This run uses the ASAP7 PDK with modified .lib files. The gates' delay, capacitance and power values were changed, so the results differ from those of the original ASAP7. The other PDK files (.lef, .gds, wire RC) are unchanged.

===== src/rtl/axi_rd_master.sv =====
`default_nettype none
// ============================================================================
// axi_rd_master : single-outstanding AXI4 read initiator with per-beat
//                 RID/RLAST checking and idle timeout.      Rev 1.0
// ============================================================================
module axi_rd_master #(
  parameter int TAGW    = 4,
  parameter int TIMEOUT = 1024
) (
  input  logic            aclk,
  input  logic            rst_l,
  input  logic            cmd_valid,
  output logic            cmd_ready,
  input  logic [31:0]     cmd_addr,
  input  logic [7:0]      cmd_len,
  output logic            rsp_valid,
  input  logic            rsp_ready,
  output logic [63:0]     rsp_rdata,
  output logic [1:0]      rsp_resp,
  output logic            rsp_last,
  output logic            rsp_err,
  output logic            arvalid,
  input  logic            arready,
  output logic [31:0]     araddr,
  output logic [TAGW-1:0] arid,
  output logic [7:0]      arlen,
  output logic [1:0]      arburst,
  output logic [2:0]      arsize,
  input  logic            rvalid,
  output logic            rready,
  input  logic [63:0]     rdata,
  input  logic [1:0]      rresp,
  input  logic [TAGW-1:0] rid,
  input  logic            rlast
);

  localparam int TCW = (TIMEOUT > 2) ? $clog2(TIMEOUT) : 1;
  // The abort is launched on the edge where the idle count would reach TIMEOUT-1.
  localparam logic [TCW-1:0] TLIM = TCW'(TIMEOUT - 2);

  typedef enum logic [1:0] {
    S_IDLE = 2'd0,
    S_ADDR = 2'd1,
    S_DATA = 2'd2
  } state_e;

  state_e          state_q, state_d;
  logic            arvalid_q, arvalid_d;
  logic [31:0]     araddr_q, araddr_d;
  logic [7:0]      arlen_q, arlen_d;
  logic [TAGW-1:0] tag_q, tag_d;
  logic [7:0]      beat_cnt_q, beat_cnt_d;
  logic [TCW-1:0]  tcnt_q, tcnt_d;
  logic            rsp_valid_q, rsp_valid_d;
  logic [63:0]     rsp_rdata_q, rsp_rdata_d;
  logic [1:0]      rsp_resp_q, rsp_resp_d;
  logic            rsp_last_q, rsp_last_d;
  logic            rsp_err_q, rsp_err_d;

  logic w_stall, w_beat, w_last_beat, w_tmo;
  logic unused_addr_lsb;

  assign unused_addr_lsb = ^cmd_addr[2:0];

  assign cmd_ready   = (state_q == S_IDLE);
  assign rready      = (state_q == S_DATA) && (!rsp_valid_q || rsp_ready);
  assign w_stall     = rsp_valid_q && !rsp_ready;
  assign w_beat      = rvalid && rready;
  assign w_last_beat = (beat_cnt_q == 8'd0);
  assign w_tmo       = (tcnt_q == TLIM);

  assign arvalid   = arvalid_q;
  assign araddr    = araddr_q;
  assign arid      = tag_q;
  assign arlen     = arlen_q;
  assign arburst   = 2'b01;
  assign arsize    = 3'b011;
  assign rsp_valid = rsp_valid_q;
  assign rsp_rdata = rsp_rdata_q;
  assign rsp_resp  = rsp_resp_q;
  assign rsp_last  = rsp_last_q;
  assign rsp_err   = rsp_err_q;

  always_comb begin
    state_d     = state_q;
    arvalid_d   = arvalid_q;
    araddr_d    = araddr_q;
    arlen_d     = arlen_q;
    tag_d       = tag_q;
    beat_cnt_d  = beat_cnt_q;
    tcnt_d      = tcnt_q;
    rsp_valid_d = rsp_valid_q && !rsp_ready;
    rsp_rdata_d = rsp_rdata_q;
    rsp_resp_d  = rsp_resp_q;
    rsp_last_d  = rsp_last_q;
    rsp_err_d   = rsp_err_q;

    case (state_q)
      S_IDLE: begin
        tcnt_d = '0;
        if (cmd_valid) begin
          araddr_d   = {cmd_addr[31:3], 3'b000};
          arlen_d    = cmd_len;
          beat_cnt_d = cmd_len;
          arvalid_d  = 1'b1;
          state_d    = S_ADDR;
        end
      end
      S_ADDR: begin
        if (arvalid_q && arready) begin
          arvalid_d = 1'b0;
          tcnt_d    = '0;
          state_d   = S_DATA;
        end else if (!w_stall) begin
          if (w_tmo) begin
            rsp_valid_d = 1'b1;
            rsp_rdata_d = '0;
            rsp_resp_d  = 2'b10;
            rsp_last_d  = 1'b1;
            rsp_err_d   = 1'b1;
            arvalid_d   = 1'b0;
            tag_d       = tag_q + 1'b1;
            tcnt_d      = '0;
            state_d     = S_IDLE;
          end else begin
            tcnt_d = tcnt_q + 1'b1;
          end
        end
      end
      S_DATA: begin
        if (w_beat) begin
          rsp_valid_d = 1'b1;
          rsp_rdata_d = rdata;
          rsp_resp_d  = rresp;
          rsp_last_d  = w_last_beat;
          rsp_err_d   = (rid != tag_q) || (rlast != w_last_beat);
          beat_cnt_d  = beat_cnt_q - 8'd1;
          tcnt_d      = '0;
          if (w_last_beat) begin
            tag_d   = tag_q + 1'b1;
            state_d = S_IDLE;
          end
        end else if (!w_stall) begin
          // Timer only advances while the output register could take the abort beat.
          if (w_tmo) begin
            rsp_valid_d = 1'b1;
            rsp_rdata_d = '0;
            rsp_resp_d  = 2'b10;
            rsp_last_d  = 1'b1;
            rsp_err_d   = 1'b1;
            tag_d       = tag_q + 1'b1;
            tcnt_d      = '0;
            state_d     = S_IDLE;
          end else begin
            tcnt_d = tcnt_q + 1'b1;
          end
        end
      end
      default: state_d = S_IDLE;
    endcase
  end

  always_ff @(posedge aclk or negedge rst_l) begin
    if (!rst_l) begin
      state_q     <= S_IDLE;
      arvalid_q   <= 1'b0;
      araddr_q    <= '0;
      arlen_q     <= '0;
      tag_q       <= '0;
      beat_cnt_q  <= '0;
      tcnt_q      <= '0;
      rsp_valid_q <= 1'b0;
      rsp_rdata_q <= '0;
      rsp_resp_q  <= '0;
      rsp_last_q  <= 1'b0;
      rsp_err_q   <= 1'b0;
    end else begin
      state_q     <= state_d;
      arvalid_q   <= arvalid_d;
      araddr_q    <= araddr_d;
      arlen_q     <= arlen_d;
      tag_q       <= tag_d;
      beat_cnt_q  <= beat_cnt_d;
      tcnt_q      <= tcnt_d;
      rsp_valid_q <= rsp_valid_d;
      rsp_rdata_q <= rsp_rdata_d;
      rsp_resp_q  <= rsp_resp_d;
      rsp_last_q  <= rsp_last_d;
      rsp_err_q   <= rsp_err_d;
    end
  end

endmodule
`default_nettype wire

===== config.mk =====
export PLATFORM = asap7
export DESIGN_NAME = axi_rd_master
export DESIGN_NICKNAME = d
export VERILOG_FILES = /design/src/rtl/axi_rd_master.sv
export SDC_FILE = /design/constraint.sdc
export NUM_CORES = 1
export LEC_CHECK = 0
export BC_NLDM_LIB_FILES = /design/modified/asap7sc7p5t_AO_RVT_FF_nldm_211120.lib /design/modified/asap7sc7p5t_INVBUF_RVT_FF_nldm_220122.lib /design/modified/asap7sc7p5t_OA_RVT_FF_nldm_211120.lib /design/modified/asap7sc7p5t_SIMPLE_RVT_FF_nldm_211120.lib /design/modified/asap7sc7p5t_SEQ_RVT_FF_nldm_220123.lib
export BUFFER_PORTS_ARGS = -buffer_cell BUFx2_ASAP7_75t_R
export CAP_MARGIN = 20
export CORE_AREA = 0.5 0.5 13.4 13.6
export CORNER = BC
export CTS_BUF_LIST = BUFx4_ASAP7_75t_R
export DETAILED_ROUTE_END_ITERATION = 8
export DIE_AREA = 0 0 13.9 14.1
export HOLD_SLACK_MARGIN = 8.0
export PLACE_DENSITY = 0.81
export SYNTH_ARGS = -nofsm -noshare
export SYNTH_HDL_FRONTEND = slang
export SYNTH_SLANG_ARGS = --single-unit

===== constraint.sdc =====
# times in ps, capacitances in fF
create_clock -name aclk -period 330 [get_ports aclk]
set_input_delay 0 -clock aclk [delete_from_list [all_inputs] [get_ports aclk]]
set_output_delay 0 -clock aclk [all_outputs]
set_load 2 [all_outputs]

===== asap7_excerpts/config.mk =====
# Excerpt of asap7/config.mk
# The design's config.mk overrides what is set with ?=.
export DONT_USE_CELLS          = *x1p*_ASAP7* *xp*_ASAP7*
export DONT_USE_CELLS          += SDF* ICG*
export IO_PLACER_H             ?= M4
export IO_PLACER_V             ?= M5
export MIN_ROUTING_LAYER       ?= M2
export MIN_CLK_ROUTING_LAYER   ?= M4
export MAX_ROUTING_LAYER       ?= M7

===== asap7_excerpts/tech.lef =====
# Excerpt of asap7/lef/asap7_tech_1x_201209.lef
LAYER M1
  TYPE ROUTING ;
  DIRECTION VERTICAL ;
  PITCH 0.036 ;
  WIDTH 0.018 ;
END M1
LAYER M2
  TYPE ROUTING ;
  DIRECTION HORIZONTAL ;
  WIDTH 0.018 ;
  PITCH 0.045 0.036 ;
END M2
LAYER M3
  TYPE ROUTING ;
  DIRECTION VERTICAL ;
  PITCH 0.036 ;
  WIDTH 0.018 ;
END M3
LAYER M4
  TYPE ROUTING ;
  DIRECTION HORIZONTAL ;
  PITCH 0.048 ;
  WIDTH 0.024 ;
END M4
LAYER M5
  TYPE ROUTING ;
  DIRECTION VERTICAL ;
  PITCH 0.048 ;
  WIDTH 0.024 ;
END M5
LAYER M6
  TYPE ROUTING ;
  DIRECTION HORIZONTAL ;
  PITCH 0.064 ;
  WIDTH 0.032 ;
END M6
LAYER M7
  TYPE ROUTING ;
  DIRECTION VERTICAL ;
  PITCH 0.064 ;
  WIDTH 0.032 ;
  TYPE ROUTING ;
  DIRECTION VERTICAL ;
END M7
# Excerpt of asap7/lef/asap7sc7p5t_28_R_1x_220121a.lef
SITE asap7sc7p5t
  CLASS CORE ;
  SIZE 0.054 BY 0.270 ;
END asap7sc7p5t

===== asap7_excerpts/setRC.tcl =====
# Excerpt of asap7/setRC.tcl
# kohm/um and fF/um, for estimates until the routed wires are extracted.
set_layer_rc -layer M2 -resistance 4.62311E-02 -capacitance 1.84542E-01
set_layer_rc -layer M3 -resistance 3.63251E-02 -capacitance 1.53955E-01
set_layer_rc -layer M4 -resistance 2.03083E-02 -capacitance 1.89434E-01
set_layer_rc -layer M5 -resistance 1.93005E-02 -capacitance 1.71593E-01
set_layer_rc -layer M6 -resistance 1.18619E-02 -capacitance 1.76146E-01
set_layer_rc -layer M7 -resistance 1.25311E-02 -capacitance 1.47030E-01
set_wire_rc -signal -resistance 3.23151E-02 -capacitance 1.73323E-01
set_wire_rc -clock -resistance 5.13971E-02 -capacitance 1.44549E-01

===== asap7_excerpts/modified/cells.lib =====
/* modified .lib (not the original values) */
/* Excerpt of the modified library that the flow read. It holds, for a selection of cell families,
   the type with the most total area after synthesis of the first run. Some cells of the worst setup
   path after layout of the first run are included. Delay tables are given for some arcs of that
   path, cut to the rows and columns near its slews and loads. Where several tables fit an arc's
   edges, the slowest sets its delay; tables that set no delay on this path are left out. The other
   tables are samples, cut to their first index points. All files have the units and conditions of
   the first. Everything else is left out. */
/* /design/modified/asap7sc7p5t_AO_RVT_FF_nldm_211120.lib (modified) */
library (asap7sc7p5t_AO_RVT_FF_nldm_211120) {
  delay_model : table_lookup;
  capacitive_load_unit (1,ff);
  leakage_power_unit : "1pW";
  time_unit : "1ps";
  voltage_unit : "1V";
  input_threshold_pct_fall : 50;
  input_threshold_pct_rise : 50;
  nom_voltage : 0.77;
  output_threshold_pct_fall : 50;
  output_threshold_pct_rise : 50;
  slew_lower_threshold_pct_fall : 10;
  slew_lower_threshold_pct_rise : 10;
  slew_upper_threshold_pct_fall : 90;
  slew_upper_threshold_pct_rise : 90;
  lu_table_template (delay_template_7x7_x1) {
    variable_1 : input_net_transition;
    variable_2 : total_output_net_capacitance;
  }
  power_lut_template (power_template_7x7_x1) {
    variable_1 : input_transition_time;
    variable_2 : total_output_net_capacitance;
  }
  cell (AO32x1_ASAP7_75t_R) {
    area : 0.11664;
    leakage_power () {
      value : 107.796;
    }
    pin (Y) {
      direction : output;
      function : "(A1 * A2 * A3) + (B1 * B2)";
      max_capacitance : 46.08;
      timing () {
        related_pin : "B1";
        timing_sense : positive_unate;
        timing_type : combinational;
        when : "(A1 * A2 * !A3 * B2)";
        cell_fall (delay_template_7x7_x1) {
          index_1 ("20, 40");
          index_2 ("0.72, 1.44");
          values ( \
            "34.512, 37.9306", \
            "42.3775, 45.7929" \
          );
        }
      }
      internal_power () {
        related_pin : "B2";
        when : "(!A1 * !A2 * !A3 * B1)";
        rise_power (power_template_7x7_x1) {
          index_1 ("5, 10");
          index_2 ("0.72, 1.44");
          values ( \
            "0.106704, 0.110586", \
            "0.103668, 0.107278" \
          );
        }
      }
    }
    pin (A1) {
      direction : input;
      capacitance : 0.517018;
      rise_capacitance : 0.512461;
      fall_capacitance : 0.517018;
    }
    pin (A2) {
      direction : input;
      capacitance : 0.436855;
      rise_capacitance : 0.436855;
      fall_capacitance : 0.433741;
    }
    pin (A3) {
      direction : input;
      capacitance : 0.481227;
      rise_capacitance : 0.481227;
      fall_capacitance : 0.477864;
    }
    pin (B1) {
      direction : input;
      capacitance : 0.451895;
      rise_capacitance : 0.451198;
      fall_capacitance : 0.451895;
    }
    pin (B2) {
      direction : input;
      capacitance : 0.412073;
      rise_capacitance : 0.412073;
      fall_capacitance : 0.407298;
    }
  }
}
/* /design/modified/asap7sc7p5t_INVBUF_RVT_FF_nldm_220122.lib (modified) */
library (asap7sc7p5t_INVBUF_RVT_FF_nldm_211120) {
  lu_table_template (delay_template_7x7_x1) {
    variable_1 : input_net_transition;
    variable_2 : total_output_net_capacitance;
  }
  power_lut_template (power_template_7x7_x1) {
    variable_1 : input_transition_time;
    variable_2 : total_output_net_capacitance;
  }
  cell (BUFx2_ASAP7_75t_R) {
    area : 0.0729;
    leakage_power () {
      value : 96.5462;
    }
    pin (Y) {
      direction : output;
      function : "A";
      max_capacitance : 92.16;
      timing () {
        related_pin : "A";
        timing_sense : positive_unate;
        timing_type : combinational;
        cell_fall (delay_template_7x7_x1) {
          index_1 ("5, 10, 20, 40");
          index_2 ("1.44, 2.88, 5.76");
          values ( \
            "10.984, 12.7965, 15.9252", \
            "12.3271, 14.141, 17.2457", \
            "14.8901, 16.7111, 19.818", \
            "18.7887, 20.7159, 23.9287" \
          );
        }
      }
    }
    pin (A) {
      direction : input;
      capacitance : 0.663598;
      rise_capacitance : 0.663598;
      fall_capacitance : 0.663212;
    }
  }
  cell (BUFx4_ASAP7_75t_R) {
    area : 0.10206;
    pin (Y) {
      direction : output;
      function : "A";
      max_capacitance : 184.32;
      timing () {
        related_pin : "A";
        timing_sense : positive_unate;
        timing_type : combinational;
        cell_fall (delay_template_7x7_x1) {
          index_1 ("20, 40, 80");
          index_2 ("23.04, 46.08");
          values ( \
            "31.3051, 42.5983", \
            "36.4471, 47.7229", \
            "44.2271, 55.6173" \
          );
        }
      }
    }
    pin (A) {
      direction : input;
      capacitance : 0.669261;
      rise_capacitance : 0.669261;
      fall_capacitance : 0.668712;
    }
  }
  cell (INVx1_ASAP7_75t_R) {
    area : 0.04374;
    leakage_power () {
      value : 31.6377;
    }
    pin (Y) {
      direction : output;
      function : "!A";
      max_capacitance : 46.08;
      timing () {
        related_pin : "A";
        timing_sense : negative_unate;
        timing_type : combinational;
        cell_rise (delay_template_7x7_x1) {
          index_1 ("5, 10");
          index_2 ("0.72, 1.44, 2.88");
          values ( \
            "4.99362, 6.89237, 10.6104", \
            "6.41468, 8.50924, 12.2106" \
          );
        }
      }
      internal_power () {
        related_pin : "A";
        rise_power (power_template_7x7_x1) {
          index_1 ("5, 10");
          index_2 ("0.72, 1.44, 2.88");
          values ( \
            "0.129575, 0.13345, 0.13663", \
            "0.124758, 0.12709, 0.129451" \
          );
        }
      }
    }
    pin (A) {
      direction : input;
      capacitance : 0.615344;
      rise_capacitance : 0.61531;
      fall_capacitance : 0.615344;
    }
  }
}
/* /design/modified/asap7sc7p5t_OA_RVT_FF_nldm_211120.lib (modified) */
library (asap7sc7p5t_OA_RVT_FF_nldm_211120) {
  lu_table_template (delay_template_7x7_x1) {
    variable_1 : input_net_transition;
    variable_2 : total_output_net_capacitance;
  }
  cell (OA21x2_ASAP7_75t_R) {
    area : 0.10206;
    pin (Y) {
      direction : output;
      function : "(A1 * B) + (A2 * B)";
      max_capacitance : 92.16;
      timing () {
        related_pin : "A2";
        timing_sense : positive_unate;
        timing_type : combinational;
        cell_fall (delay_template_7x7_x1) {
          index_1 ("20, 40");
          index_2 ("1.44, 2.88, 5.76");
          values ( \
            "26.3969, 29.4297, 34.5267", \
            "32.2131, 35.3722, 40.5926" \
          );
        }
      }
    }
    pin (A1) {
      direction : input;
      capacitance : 0.513236;
      rise_capacitance : 0.5064;
      fall_capacitance : 0.513236;
    }
    pin (A2) {
      direction : input;
      capacitance : 0.538247;
      rise_capacitance : 0.538247;
      fall_capacitance : 0.538189;
    }
    pin (B) {
      direction : input;
      capacitance : 0.528146;
      rise_capacitance : 0.528146;
      fall_capacitance : 0.522279;
    }
  }
  cell (OAI21x1_ASAP7_75t_R) {
    area : 0.11664;
    leakage_power () {
      value : 81.5014;
    }
    pin (Y) {
      direction : output;
      function : "(!A1 * !A2) + (!B)";
      max_capacitance : 46.08;
    }
    pin (A1) {
      direction : input;
      capacitance : 1.02854;
      rise_capacitance : 1.02854;
      fall_capacitance : 1.01668;
    }
    pin (A2) {
      direction : input;
      capacitance : 0.895504;
      rise_capacitance : 0.894416;
      fall_capacitance : 0.895504;
    }
    pin (B) {
      direction : input;
      capacitance : 1.14448;
      rise_capacitance : 1.14396;
      fall_capacitance : 1.14448;
    }
  }
}
/* /design/modified/asap7sc7p5t_SIMPLE_RVT_FF_nldm_211120.lib (modified) */
library (asap7sc7p5t_SIMPLE_RVT_FF_nldm_250407) {
  lu_table_template (delay_template_7x7) {
    variable_1 : input_net_transition;
    variable_2 : total_output_net_capacitance;
  }
  cell (AND2x2_ASAP7_75t_R) {
    area : 0.08748;
    cell_leakage_power : 76.7672;
    leakage_power () {
      value : 76.7672;
    }
    pin (Y) {
      direction : output;
      function : "(A * B)";
      max_capacitance : 92.16;
      timing () {
        related_pin : "A";
        timing_sense : positive_unate;
        timing_type : combinational;
        cell_rise (delay_template_7x7) {
          index_1 ("5, 10");
          index_2 ("1.44, 2.88");
          values ( \
            "14.8064, 17.3417", \
            "15.7947, 18.3276" \
          );
        }
      }
    }
    pin (A) {
      direction : input;
      capacitance : 0.656011;
      rise_capacitance : 0.656011;
      fall_capacitance : 0.642914;
    }
    pin (B) {
      direction : input;
      capacitance : 0.669333;
      rise_capacitance : 0.668321;
      fall_capacitance : 0.669333;
    }
  }
  cell (NAND2x1_ASAP7_75t_R) {
    area : 0.08748;
    cell_leakage_power : 81.7855;
    leakage_power () {
      value : 81.7855;
    }
    pin (Y) {
      direction : output;
      function : "(!A) + (!B)";
      max_capacitance : 46.08;
      timing () {
        related_pin : "A";
        timing_sense : negative_unate;
        timing_type : combinational;
        cell_rise (delay_template_7x7) {
          index_1 ("5, 10, 20");
          index_2 ("0.72, 1.44, 2.88");
          values ( \
            "9.15083, 11.5135, 16.1062", \
            "11.0849, 13.4617, 18.0856", \
            "14.5073, 17.3353, 22.1415" \
          );
        }
      }
    }
    pin (A) {
      direction : input;
      capacitance : 1.04661;
      rise_capacitance : 1.04661;
      fall_capacitance : 1.01395;
    }
    pin (B) {
      direction : input;
      capacitance : 1.04813;
      rise_capacitance : 1.04657;
      fall_capacitance : 1.04813;
    }
  }
  cell (NOR2x1_ASAP7_75t_R) {
    area : 0.08748;
    cell_leakage_power : 40.3682;
    leakage_power () {
      value : 40.3682;
    }
    pin (Y) {
      direction : output;
      function : "(!A * !B)";
      max_capacitance : 46.08;
      timing () {
        related_pin : "A";
        timing_sense : negative_unate;
        timing_type : combinational;
        cell_rise (delay_template_7x7) {
          index_1 ("5, 10");
          index_2 ("0.72, 1.44");
          values ( \
            "10.5026, 13.4267", \
            "12.3891, 15.4065" \
          );
        }
      }
    }
    pin (A) {
      direction : input;
      capacitance : 1.1766;
      rise_capacitance : 1.13697;
      fall_capacitance : 1.1766;
    }
    pin (B) {
      direction : input;
      capacitance : 1.19253;
      rise_capacitance : 1.19253;
      fall_capacitance : 1.19041;
    }
  }
  cell (OR3x1_ASAP7_75t_R) {
    area : 0.08748;
    cell_leakage_power : 68.4383;
    leakage_power () {
      value : 68.4383;
    }
    pin (Y) {
      direction : output;
      function : "(A) + (B) + (C)";
      max_capacitance : 46.08;
    }
    pin (A) {
      direction : input;
      capacitance : 0.823656;
      rise_capacitance : 0.823656;
      fall_capacitance : 0.822108;
    }
    pin (B) {
      direction : input;
      capacitance : 0.772616;
      rise_capacitance : 0.75784;
      fall_capacitance : 0.772616;
    }
    pin (C) {
      direction : input;
      capacitance : 0.814298;
      rise_capacitance : 0.797785;
      fall_capacitance : 0.814298;
    }
  }
  cell (OR3x2_ASAP7_75t_R) {
    area : 0.10206;
    pin (Y) {
      direction : output;
      function : "(A) + (B) + (C)";
      max_capacitance : 92.16;
      timing () {
        related_pin : "C";
        timing_sense : positive_unate;
        timing_type : combinational;
        cell_fall (delay_template_7x7) {
          index_1 ("5, 10, 20");
          index_2 ("2.88, 5.76");
          values ( \
            "36.1046, 42.3294", \
            "37.2797, 43.5028", \
            "39.5176, 45.75" \
          );
        }
      }
    }
    pin (A) {
      direction : input;
      capacitance : 0.824759;
      rise_capacitance : 0.824759;
      fall_capacitance : 0.823455;
    }
    pin (B) {
      direction : input;
      capacitance : 0.772549;
      rise_capacitance : 0.757628;
      fall_capacitance : 0.772549;
    }
    pin (C) {
      direction : input;
      capacitance : 0.810694;
      rise_capacitance : 0.794264;
      fall_capacitance : 0.810694;
    }
  }
  cell (TIEHIx1_ASAP7_75t_R) {
    area : 0.04374;
    cell_leakage_power : 1.08971;
    leakage_power () {
      value : 1.08971;
    }
    pin (H) {
      direction : output;
      function : "1";
    }
  }
  cell (XOR2x2_ASAP7_75t_R) {
    area : 0.16038;
    cell_leakage_power : 132.485;
    leakage_power () {
      value : 132.485;
    }
    pin (Y) {
      direction : output;
      function : "(A * !B) + (!A * B)";
      max_capacitance : 92.16;
      timing () {
        related_pin : "A";
        timing_sense : non_unate;
        timing_type : combinational;
        cell_rise (delay_template_7x7) {
          index_1 ("5, 10");
          index_2 ("1.44, 2.88, 5.76");
          values ( \
            "22.2974, 24.7928, 29.0408", \
            "23.7137, 26.2132, 30.4603" \
          );
        }
      }
    }
    pin (A) {
      direction : input;
      capacitance : 1.17507;
      rise_capacitance : 1.08409;
      fall_capacitance : 1.17507;
    }
    pin (B) {
      direction : input;
      capacitance : 1.27645;
      rise_capacitance : 1.27645;
      fall_capacitance : 1.26874;
    }
  }
}
/* /design/modified/asap7sc7p5t_SEQ_RVT_FF_nldm_220123.lib (modified) */
library (asap7sc7p5t_SEQ_RVT_FF_nldm_220123) {
  lu_table_template (delay_template_7x7) {
    variable_1 : input_net_transition;
    variable_2 : total_output_net_capacitance;
  }
  power_lut_template (passive_power_template_7x1) {
    variable_1 : input_transition_time;
  }
  cell (DFFASRHQNx1_ASAP7_75t_R) {
    area : 0.37908;
    leakage_power () {
      value : 148.723;
    }
    pin (QN) {
      direction : output;
      function : "IQN";
      max_capacitance : 46.08;
      timing () {
        related_pin : "CLK";
        timing_sense : non_unate;
        timing_type : rising_edge;
        cell_fall (delay_template_7x7) {
          index_1 ("10, 20, 40");
          index_2 ("2.88, 5.76, 11.52");
          values ( \
            "55.0557, 66.0344, 83.7445", \
            "58.253, 69.2322, 86.9393", \
            "62.9698, 73.958, 91.6758" \
          );
        }
      }
    }
    pin (CLK) {
      direction : input;
      capacitance : 0.422648;
      rise_capacitance : 0.422648;
      fall_capacitance : 0.422485;
      internal_power () {
        when : "(!D * !RESETN * !SETN * !QN)";
        rise_power (passive_power_template_7x1) {
          index_1 ("5, 10");
          values ( \
            "0.42147, 0.415372" \
          );
        }
      }
    }
    pin (D) {
      direction : input;
      capacitance : 0.52368;
      rise_capacitance : 0.52368;
      fall_capacitance : 0.521229;
    }
    pin (RESETN) {
      direction : input;
      capacitance : 0.674444;
      rise_capacitance : 0.674444;
      fall_capacitance : 0.672255;
    }
    pin (SETN) {
      direction : input;
      capacitance : 0.978146;
      rise_capacitance : 0.976172;
      fall_capacitance : 0.978146;
    }
    ff (IQN,IQNN) {
      clear : "!SETN";
      clocked_on : "CLK";
      next_state : "!D";
      preset : "!RESETN";
    }
  }
}

# results with the modified .lib
==> Use of the excerpt's cells after synthesis of the first run <==
{ "synth_cells_by_type": {"columns": ["cell", "count", "total_area_um2"], "rows": [
  ["DFFASRHQNx1", 131, 49.659],
  ["AO32x1", 66, 7.698],
  ["INVx1", 120, 5.249],
  ["AND2x2", 46, 4.024],
  ["BUFx2", 40, 2.916],
  ["XOR2x2", 7, 1.123],
  ["OAI21x1", 7, 0.816],
  ["NAND2x1", 9, 0.787],
  ["OR3x1", 9, 0.787],
  ["OA21x2", 6, 0.612],
  ["NOR2x1", 6, 0.525],
  ["OR3x2", 1, 0.102],
  ["TIEHIx1", 1, 0.044],
  ["other types (17)", 108, 11.154],
  ["all cells", 557, 85.497]
]} }

==> Slew, load and delay along the final worst setup path of the first run <==
Loads are pin plus wire capacitance. Wire resistance can move a delay away from a plain table lookup.
{ "layout_path_start": {"path_type": "register -> register", "launch_clk_at_ps": 44.4} }
{ "layout_path_arcs": {"columns": ["cell", "pins", "edges", "input_wire_delay_ps", "in_slew_ps", "load_fF", "cell_delay_ps"], "rows": [
  ["DFFASRHQNx1", "CLK -> QN", "rise -> fall", 0.0, 12.2, 3.47, 57.9],
  ["OR3x1", "A -> Y", "fall -> fall", 0.3, 34.7, 1.64, 37.7],
  ["OR5x2", "E -> Y", "fall -> fall", 0.1, 18.2, 4.81, 63.4],
  ["OA21x2", "A2 -> Y", "fall -> fall", 0.5, 32.0, 1.89, 30.8],
  ["OR3x2", "C -> Y", "fall -> fall", 0.2, 12.4, 3.00, 38.0],
  ["BUFx4", "A -> Y", "fall -> fall", 0.3, 20.2, 26.04, 30.6],
  ["AO32x1", "B1 -> Y", "fall -> fall", 3.3, 35.4, 1.39, 43.6],
  ["BUFx2", "A -> Y", "fall -> fall", 0.3, 18.0, 0.99, 13.8]
]} }
{ "layout_path_end": {"t_arrival_ps": 365.2, "required_ps": 372.2, "path_slack_ps": 7.0} }

# results with the modified .lib
==> flow_metrics.py, run 1 <==
metrics = {
    "clocking": {
        "clock_sinks": 131,
        "numCtsBuffers": 17,
        "cts.htree.levels": 4,
        "clkTransAtPathRegs_ps": 16,
        "root_buffer": "BUFx4",
        "cts_buffer_depth": 2,
        "insertion_delay_ps": 46,
        "cts_tree": "done",
    },
    "floorplanning": {
        "dieHeight_um": 14.1,
        "core_area_um2": 167,
        "start_util_pct": 51.3,
        "die_area_um2": 196,
        "die_w_um": 13.9,
        "rows": 48,
        "ios": 238,
    },
    "critical_path": {
        "critPathMaxFanout": 34,
        "cp_data_arrival_time_ps": 365,
        "start_kind": "flip-flop",
        "end_kind": "flip-flop",
        "worst_ep_required_time_ps": 372,
        "worstSetupPathType": "reg2reg",
    },
    "worst_hold_path": {
        "min_path_type": "in2reg",
    },
    "grt": {
        "grt_max_degree": 70,
        "grt-ovfl-total": 0,
        "grt_pass1_wl_mm": 3.71,
        "grt_pass1_vias": 7544,
        "grt_usage_pct": 14.9,
    },
    "yosys": {
        "postSynthAreaPerCell_um2": 0.153,
        "syn_area_um2": 85.5,
        "yosysWarnings": 1,
        "seq_area_frac_synth_pct": 58.1,
        "yosys_register_bits": 131,
        "ys_types": 30,
        "synthCells": 557,
    },
    "final_layout": {
        "areaGrowthSynthToFinish_pct": 68.2,
        "fin_nets": 1466,
        "final_cells": 1458,
        "n_antenna_cell": 0,
        "drive_gt1_share_pct": 57.9,
    },
    "timing": {
        "period_share_pct": 97.9,
        "max_freq_ghz": 3.10,
        "finClkSkew_ps": 3.57,
        "maxSlewHeadroom_pct": 46.4,
        "worst_slack_ps": 6.96,
        "final_hold_viol_count": 0,
        "tightest_slew_ps": 172,
        "finalWorstPathRequiredPeriod_ps": 323,
        "maxSlewViolCount": 0,
        "setup_viol": 0,
        "rsz0062_at_grt": "false",
        "fin_tns_setup_ps": 0,
    },
    "run_status": {
        "status": "finished, final reports clean",
    },
    "routing": {
        "routed-wl-m3_mm": 1.69,
        "wl_m4_um": 581,
        "drc": 0,
        "drt_iter0_drc": 428,
        "dr.pass1.iters": 4,
        "wl_m2_um": 766,
        "wl_per_cell_um": 2.19,
        "vias_per_cell": 6.75,
        "antenna_left": 0,
        "num_vias": 9840,
        "drt_wl_total_mm": 3.20,
    },
    "power_and_ir_drop": {
        "ir_drop_uv": 6400,
        "p_per_area_nw_per_um2": 22100,
        "p_leak_nw": 68.6,
    },
    "placed_design": {
        "pre_cts_slack_ps": 18.2,
        "routabilityCongestion": 0.556,
        "dp_hpwl_mm": 1.27,
        "io_buffers": 226,
        "placed_cells": 983,
    },
    "run": {
        "drv_cap": 0,
    },
}
worst max-delay path: stages (launching register included):
cell         delay, ps
DFFASRHQNx1         58
OR3x1               38
OR5x2               63
OA21x2              31
OR3x2               38
BUFx4               31
AO32x1              44
BUFx2               14
cell usage in the layout, fill, tap and decap left out, drive strengths merged:
cell,netlist,layout
NAND2,9,9
XNOR2,5,5
BUF,43,699
OR2,6,6
OR4,3,3
OA21,6,6
AOI21,8,8
AND4,2,2
OR5,3,3
AO21,46,46
OAI21,7,7
INV,120,132
AO211,1,1
TIELO,1,5
OR3,10,10
AO32,66,66
OA211,5,5
AOI22,2,2
AND2,46,46
AND3,15,15
DFFASRHQN,131,131
AO22,1,1
NOR2,6,6
XOR2,7,7
OAI22,5,5
TIEHI,1,134
AND5,2,2
worst paths after layout:
path                                   start       endpoint  slack [ps]  depth (start not counted)
worst max-delay path               tcnt_q[6]   rsp_rdata[1]           7                          7
worst min-delay path            cmd_addr[17]     araddr[17]           7                          6
worst max register to register     tcnt_q[6]   rsp_rdata[1]           7                          7
worst min register to register      rsp_last       rsp_last          48                          1
max in group asynchronous              rst_l      tcnt_q[9]         265                          6
min in group asynchronous              rst_l  rsp_rdata[11]          12                          7
final cells by class:
class | count | area, µm²
tie | 139 | 6.08
inverter | 120 | 5.25
timing repair buffer | 679 | 49.9
tap | 96 | 2.80
multi-input combinational | 261 | 27.1
clock buffer | 20 | 2.04
fill | 515 | 22.7
clock inverter | 12 | 0.933
sequential | 131 | 49.7
report_power, final:
part	total, W	leakage (nW)	internal [W]	switching (W)
Sequential	0.00135	11.6	0.00120	0.000142
Clock	0.000342	2.32	0.000116	0.000226
Combinational	0.00150	54.7	0.000659	0.000836
flip-flops by register name, indices dropped and copies added, names as in the netlist:
| register | count |
|---|---|
| araddr | 29 |
| arid | 4 |
| arlen | 8 |
| arvalid | 1 |
| beat_cnt_q | 8 |
| rsp_err | 1 |
| rsp_last | 1 |
| rsp_rdata | 64 |
| rsp_resp | 2 |
| rsp_valid | 1 |
| state_q | 2 |
| tcnt_q | 10 |
cells by family (layout without fill, tap and decap cells):
kind of cell / count (synthesis) / count (layout) / share of synthesized area, %
AND/OR/NAND/NOR: 102 / 102 / 10.7
XOR/XNOR: 12 / 12 / 2.25
flip-flops: 131 / 131 / 58.1
buffers and inverters: 163 / 831 / 10.1
other: 2 / 139 / 0.102
AO/OA/AOI/OAI: 147 / 147 / 18.8
metrics by stage:
stage	total power (W)	cell area, µm²	util, %	hold slack (ps)
2_1_floorplan	0.00214	91.5	-	-19.3
3_3_place_gp	0.00244	108	65.1	11.7
3_5_place_dp	0.00246	108	65.1	12.2
4_1_cts	0.00292	126	75.9	-24.8
5_1_grt	0.00325	144	86.4	6.98
6_report	0.00318	144	86.4	7.04
per-layer routing:
metal  GRT usage (%)  share of wire (%)
M2              32.2                 24
M3              30.9                 53
M4              4.82                 18
M5              5.44                4.8
M6                 0               0.13
M7                 0                  0
synth_stat cells:
master       instances  share of area [%]
DFFASRHQNx1        131                 58
INVx1              120                6.1
AO32x1              66                9.0
AND2x2              46                4.7
AO21x1              46                4.7
BUFx2               40                3.4
AND3x1              15                1.5
NAND2x1              9               0.92
OR3x1                9               0.92
AOI21x1              8                1.1
OAI21x1              7               0.95
XOR2x2               7                1.3
NOR2x1               6               0.61
OA21x2               6               0.72
OR2x2                6               0.61
OA211x2              5               0.68
OAI22x1              5               0.85
XNOR2x2              5               0.94
BUFx6f               3               0.51
OR4x1                3               0.36
AND4x1               2               0.24
AND5x1               2               0.27
AOI22x1              2               0.34
OR5x1                2               0.27
AO211x2              1               0.27
AO22x1               1               0.15
OR3x2                1               0.12
OR5x2                1               0.15
TIEHIx1              1              0.051
TIELOx1              1              0.051
repair_timing:
action	4_1_cts	5_1_grt
endpoints found under the hold margin	178	129
setup buffers	0	6
hold buffers	206	230
setup endpoints to repair	0	56
resized for setup	0	2
No activity file was read; power rests on OpenSTA's default activity.
==> run 2: changes to the inputs <==
==> constraint.sdc (replaced) <==
# times in ps, capacitances in fF
create_clock -name aclk -period 330 [get_ports aclk]
set_input_delay 49.5 -clock aclk [delete_from_list [all_inputs] [get_ports aclk]]
set_output_delay 49.5 -clock aclk [all_outputs]
set_load 2 [all_outputs]
# results with the modified .lib
==> flow_metrics.py, run 2 (same netlist as run 1, synthesis figures left out) <==
metrics = {
    "worst_hold_path": {
        "min_path_type": "in2async",
    },
    "clocking": {
        "numCtsBuffers": 17,
        "cts.htree.levels": 4,
        "insertion_delay_ps": 44,
        "clock_sinks": 131,
        "cts_resized": 0,
        "clkTransAtPathRegs_ps": 13,
        "root_buffer": "BUFx4",
        "cts_buffer_depth": 2,
        "cts_tree": "done",
    },
    "critical_path": {
        "cp_data_arrival_time_ps": 354,
        "startpoint": "tcnt_q[6]",
        "worst_ep_required_time_ps": 367,
        "worstSetupPathType": "reg2reg",
        "end_kind": "flip-flop",
        "reg2reg_slack_ps": 13,
        "reg2reg_to": "rsp_rdata[14]",
        "worstSetupEndpoint": "rsp_rdata[14]",
        "start_kind": "flip-flop",
        "r2r_start": "tcnt_q[6]",
        "critPathMaxFanout": 61,
        "reg2reg_depth": 6,
    },
    "floorplanning": {
        "die_w_um": 13.9,
        "ios": 238,
        "rows": 48,
        "core_area_um2": 167,
        "start_util_pct": 51.3,
        "dieHeight_um": 14.1,
        "die_area_um2": 196,
    },
    "timing": {
        "tightest_slew_ps": 238,
        "setup_viol": 0,
        "fin_tns_setup_ps": 0,
        "maxSlewHeadroom_pct": 25.6,
        "holdWs_ps": 12.0,
        "max_freq_ghz": 3.15,
        "finClkSkew_ps": 2.88,
        "finalWorstPathRequiredPeriod_ps": 317,
        "final_hold_viol_count": 0,
        "maxSlewViolCount": 0,
        "period_share_pct": 96.1,
    },
    "routing": {
        "vias_per_cell": 6.40,
        "drc": 0,
        "antenna_left": 0,
        "wl_per_cell_um": 1.71,
        "drt_wl_total_mm": 1.75,
        "drt_iter0_drc": 216,
        "dr.pass1.iters": 4,
        "num_vias": 6524,
    },
    "final_layout": {
        "fin_nets": 1027,
        "n_antenna_cell": 0,
        "final_cells": 1019,
        "final_cell_mix": "227 x BUFx2, 134 x TIEHIx1, 131 x DFFASRHQNx1",
        "drive_gt1_share_pct": 37.8,
        "areaGrowthSynthToFinish_pct": 30.6,
        "largest_register_ffs": 64,
        "fillers": 903,
        "fin_util_pct": 67.1,
        "final_common_cell": "BUFx2",
    },
    "grt": {
        "grt_max_degree": 132,
        "grt-ovfl-total": 0,
        "grt_pass1_vias": 6099,
        "grt_pass1_wl_mm": 2.78,
        "grt_usage_pct": 11.1,
    },
    "power_and_ir_drop": {
        "ir_drop_uv": 5240,
        "p_leak_nw": 46.3,
        "p_per_area_nw_per_um2": 24700,
        "power.total_w": 0.00276,
    },
    "placed_design": {
        "dp_hpwl_mm": 1.26,
        "placed_cells": 984,
        "io_buffers": 226,
        "routabilityCongestion": 0.550,
    },
    "run": {
        "drv_cap": 0,
    },
    "run_status": {
        "status": "finished, final reports clean",
    },
}
-- run 2: report_power, final --
part | leakage, nW | switching (W) | total (W) | internal, W
logic | 32.6 | 0.000647 | 0.00112 | 0.000475
registers | 11.6 | 0.000114 | 0.00132 | 0.00120
clock network | 2.22 | 0.000208 | 0.000314 | 0.000107
total | 46.3 | 0.000969 | 0.00276 | 0.00179
-- run 2: worst min-delay path by stage --
stage,start,to,slack (ps),cells after the start
finish,rst_l,rsp_rdata[12],12,3
floorplan,rst_l,araddr[10],30,0
CTS,rresp[1],rsp_resp[1],13,3
detailed placement,beat_cnt_q[7],beat_cnt_q[7],44,1
global placement,beat_cnt_q[7],beat_cnt_q[7],44,1
global route,rst_l,rsp_rdata[12],12,3
-- run 2: cell type report --
| cell class | instances | area [µm²] | share of cell area (%) |
|---|---|---|---|
| sequential | 131 | 49.7 | 44.5 |
| multi-input combinational | 261 | 27.1 | 24.3 |
| timing repair buffer | 240 | 17.9 | 16.0 |
| tie | 139 | 6.08 | 5.44 |
| inverter | 120 | 5.25 | 4.70 |
| tap | 96 | 2.80 | 2.51 |
| clock buffer | 18 | 1.84 | 1.64 |
| clock inverter | 14 | 1.05 | 0.940 |
-- run 2: through the flow --
| step | setup slack (ps) | area (µm²) |
|---|---|---|
| 2_1_floorplan | 37.1 | 91.5 |
| 3_3_place_gp | 24.7 | 109 |
| 3_5_place_dp | 20.4 | 109 |
| 4_1_cts | 17.5 | 111 |
| 5_1_grt | -0.107 | 112 |
| 6_report | 12.9 | 112 |
-- run 2: layer usage --
metal / routed length [µm] / vias to the layer above / track usage, %
M1: - / 2427 / -
M2: 565 / 3451 / 25.3
M3: 825 / 521 / 21.5
M4: 258 / 125 / 3.83
M5: 95 / 0 / 4.41
M6: 0 / 0 / 0
M7: 0 / - / 0
-- run 2: repair_timing --
| action | 4_1_cts | 5_1_grt |
|---|---|---|
| endpoints found under the setup margin | 0 | 24 |
| endpoints found under the hold margin | 0 | 1 |
| setup buffers | 0 | 2 |
| hold buffers | 0 | 1 |
-- run 2: critical path, cell delays in order, from the launching register on --
cell and delay [ps]:
DFFASRHQNx1 58, OR3x1 38, OR5x2 65, OA21x2 32, OR3x2 38, BUFx6f 19
AO32x1 46
==> run 3: changes to the inputs <==
==> constraint.sdc (replaced) <==
# times in ps, capacitances in fF
create_clock -name aclk -period 360 [get_ports aclk]
set_input_delay 54 -clock aclk [delete_from_list [all_inputs] [get_ports aclk]]
set_output_delay 54 -clock aclk [all_outputs]
set_load 2 [all_outputs]
# results with the modified .lib
==> flow_metrics.py, run 3 (same netlist as run 1, synthesis figures left out) <==
metrics = {
    "final_layout": {
        "n_antenna_cell": 0,
        "drive_gt1_share_pct": 37.8,
        "fin_nets": 1025,
        "final_common_cell": "BUFx2",
        "final_cell_mix": "226 x BUFx2, 134 x TIEHIx1, 131 x DFFASRHQNx1",
        "largest_register_ffs": 64,
        "areaGrowthSynthToFinish_pct": 30.6,
        "final_cells": 1017,
    },
    "routing": {
        "drt_iter0_drc": 263,
        "drc": 0,
        "dr.pass1.iters": 4,
        "routed-wl-m3_um": 869,
        "drt_wl_total_mm": 1.80,
        "wl_m2_um": 563,
        "num_vias": 6500,
        "topRoutingLayerUsed": "M5",
        "wl_m4_um": 277,
        "wl_per_cell_um": 1.77,
        "vias_per_cell": 6.39,
        "antenna_left": 0,
    },
    "clocking": {
        "root_buffer": "BUFx4",
        "numCtsBuffers": 17,
        "insertion_delay_ps": 45,
        "cts_setup_buffers": 0,
        "clkTransAtPathRegs_ps": 14,
        "cts.htree.levels": 4,
        "clock_sinks": 131,
        "ctsHoldBuffers": 0,
        "cts_buffer_depth": 2,
        "cts_tree": "done",
        "cts_resized": 0,
    },
    "critical_path": {
        "critPathMaxFanout": 31,
        "start_kind": "flip-flop",
        "reg2reg_slack_ps": 29,
        "cp_num_buf_inv": 1,
        "slowest_stage": "OR5x2",
        "reg2reg_to": "rsp_rdata[23]",
        "r2r_start": "tcnt_q[5]",
        "worst_ep_required_time_ps": 398,
        "max_stage_delay_ps": 65,
        "cp_data_arrival_time_ps": 369,
        "end_kind": "flip-flop",
        "reg2reg_depth": 6,
        "path_delay_family": "simple AND/OR/NAND/NOR gates",
        "worstSetupPathType": "reg2reg",
        "cp_cell_sequence": "OR3x1 -> OR5x2 -> OA21x2 -> OR3x2 -> BUFx3 -> AO32x1",
    },
    "grt": {
        "grt_pass1_vias": 5992,
        "grt-ovfl-total": 0,
        "grt_usage_pct": 11.5,
        "grt_max_degree": 69,
        "grt_pass1_wl_mm": 2.88,
    },
    "timing": {
        "max_freq_ghz": 3.02,
        "finClkSkew_ps": 3.23,
        "setup_viol": 0,
        "tightest_slew_ps": 218,
        "final_hold_viol_count": 0,
        "rsz0062_at_grt": "false",
        "period_share_pct": 92.0,
        "holdWs_ps": 17.7,
        "maxSlewHeadroom_pct": 31.9,
        "maxSlewViolCount": 0,
        "finalWorstPathRequiredPeriod_ps": 331,
        "fin_tns_setup_ps": 0,
    },
    "worst_hold_path": {
        "hold_depth": 3,
        "hp-start": "rresp[1]",
        "hold_end": "rsp_resp[1]",
        "min_path_type": "in2reg",
    },
    "placed_design": {
        "routabilityCongestion": 0.562,
        "dp_hpwl_mm": 1.32,
        "placed_cells": 985,
        "io_buffers": 226,
    },
    "run": {
        "drv_cap": 0,
    },
    "floorplanning": {
        "dieHeight_um": 14.1,
        "ios": 238,
        "core_area_um2": 167,
        "die_area_um2": 196,
        "start_util_pct": 51.3,
        "die_w_um": 13.9,
        "rows": 48,
    },
    "power_and_ir_drop": {
        "p_leak_nw": 46.0,
        "power.total_w": 0.00255,
        "p_per_area_nw_per_um2": 22800,
        "ir_drop_uv": 4590,
    },
    "run_status": {
        "status": "finished, final reports clean",
    },
}
-- run 3: cell count changes in the layout (fill, tap and decap cells not counted) --
cell,before,now
BUFx2,227,226
BUFx6f,3,2
INVx1,121,120
INVx2,4,3
INVx3,2,1
INVx5,1,2
INVx6,0,2
-- run 3: routing by layer --
layer,global-route usage [%],vias up
M3,21.9,581
M2,27.2,3372
M1,-,2423
M7,0,-
M6,0,0
M4,3.58,124
M5,4.49,0
-- run 3: worst max path at each step --
stage	startpoint	to	slack, ps	cells after the start
final	tcnt_q[5]	rsp_rdata[23]	29	6
after global routing	tcnt_q[5]	rsp_rdata[23]	22	6
after CTS	tcnt_q[5]	rsp_rdata[23]	35	6
after detailed placement	tcnt_q[5]	rsp_rdata[23]	37	6
after global placement	tcnt_q[5]	rsp_rdata[14]	39	6
after floorplan	tcnt_q[5]	rsp_rdata[58]	67	7
-- run 3: power by group --
group / internal (W) / switching [W] / leakage [nW] / total [W]
combinational: 0.000436 / 0.000600 / 32.1 / 0.00104
clock: 0.000102 / 0.000204 / 2.39 / 0.000306
sequential: 0.00110 / 0.000102 / 11.6 / 0.00120
-- run 3: per-stage QoR --
step / setup WS, ps / area, µm² / util [%]
2_1_floorplan: 67.1 / 91.5 / -
3_5_place_dp: 36.8 / 109 / 65.2
6_report: 28.7 / 112 / 67.0
3_3_place_gp: 39.3 / 109 / 65.2
5_1_grt: 22.2 / 112 / 67.0
4_1_cts: 34.8 / 112 / 67.0
-- run 3: area by class of cell --
| class | count | area, µm² |
|---|---|---|
| well taps | 96 | 2.80 |
| clock buffers | 18 | 1.84 |
| multi-input cells | 261 | 27.1 |
| flip-flops and latches | 131 | 49.7 |
| tie cells | 139 | 6.08 |
| inverters | 120 | 5.25 |
| repair buffers | 238 | 17.6 |
| clock inverters | 14 | 1.21 |
| fillers | 873 | 54.9 |
-- run 3: worst min-delay path, delay by kind of cell --
family,cells,cell delay [ps]
buf+inv,2,14
compound gates,1,9
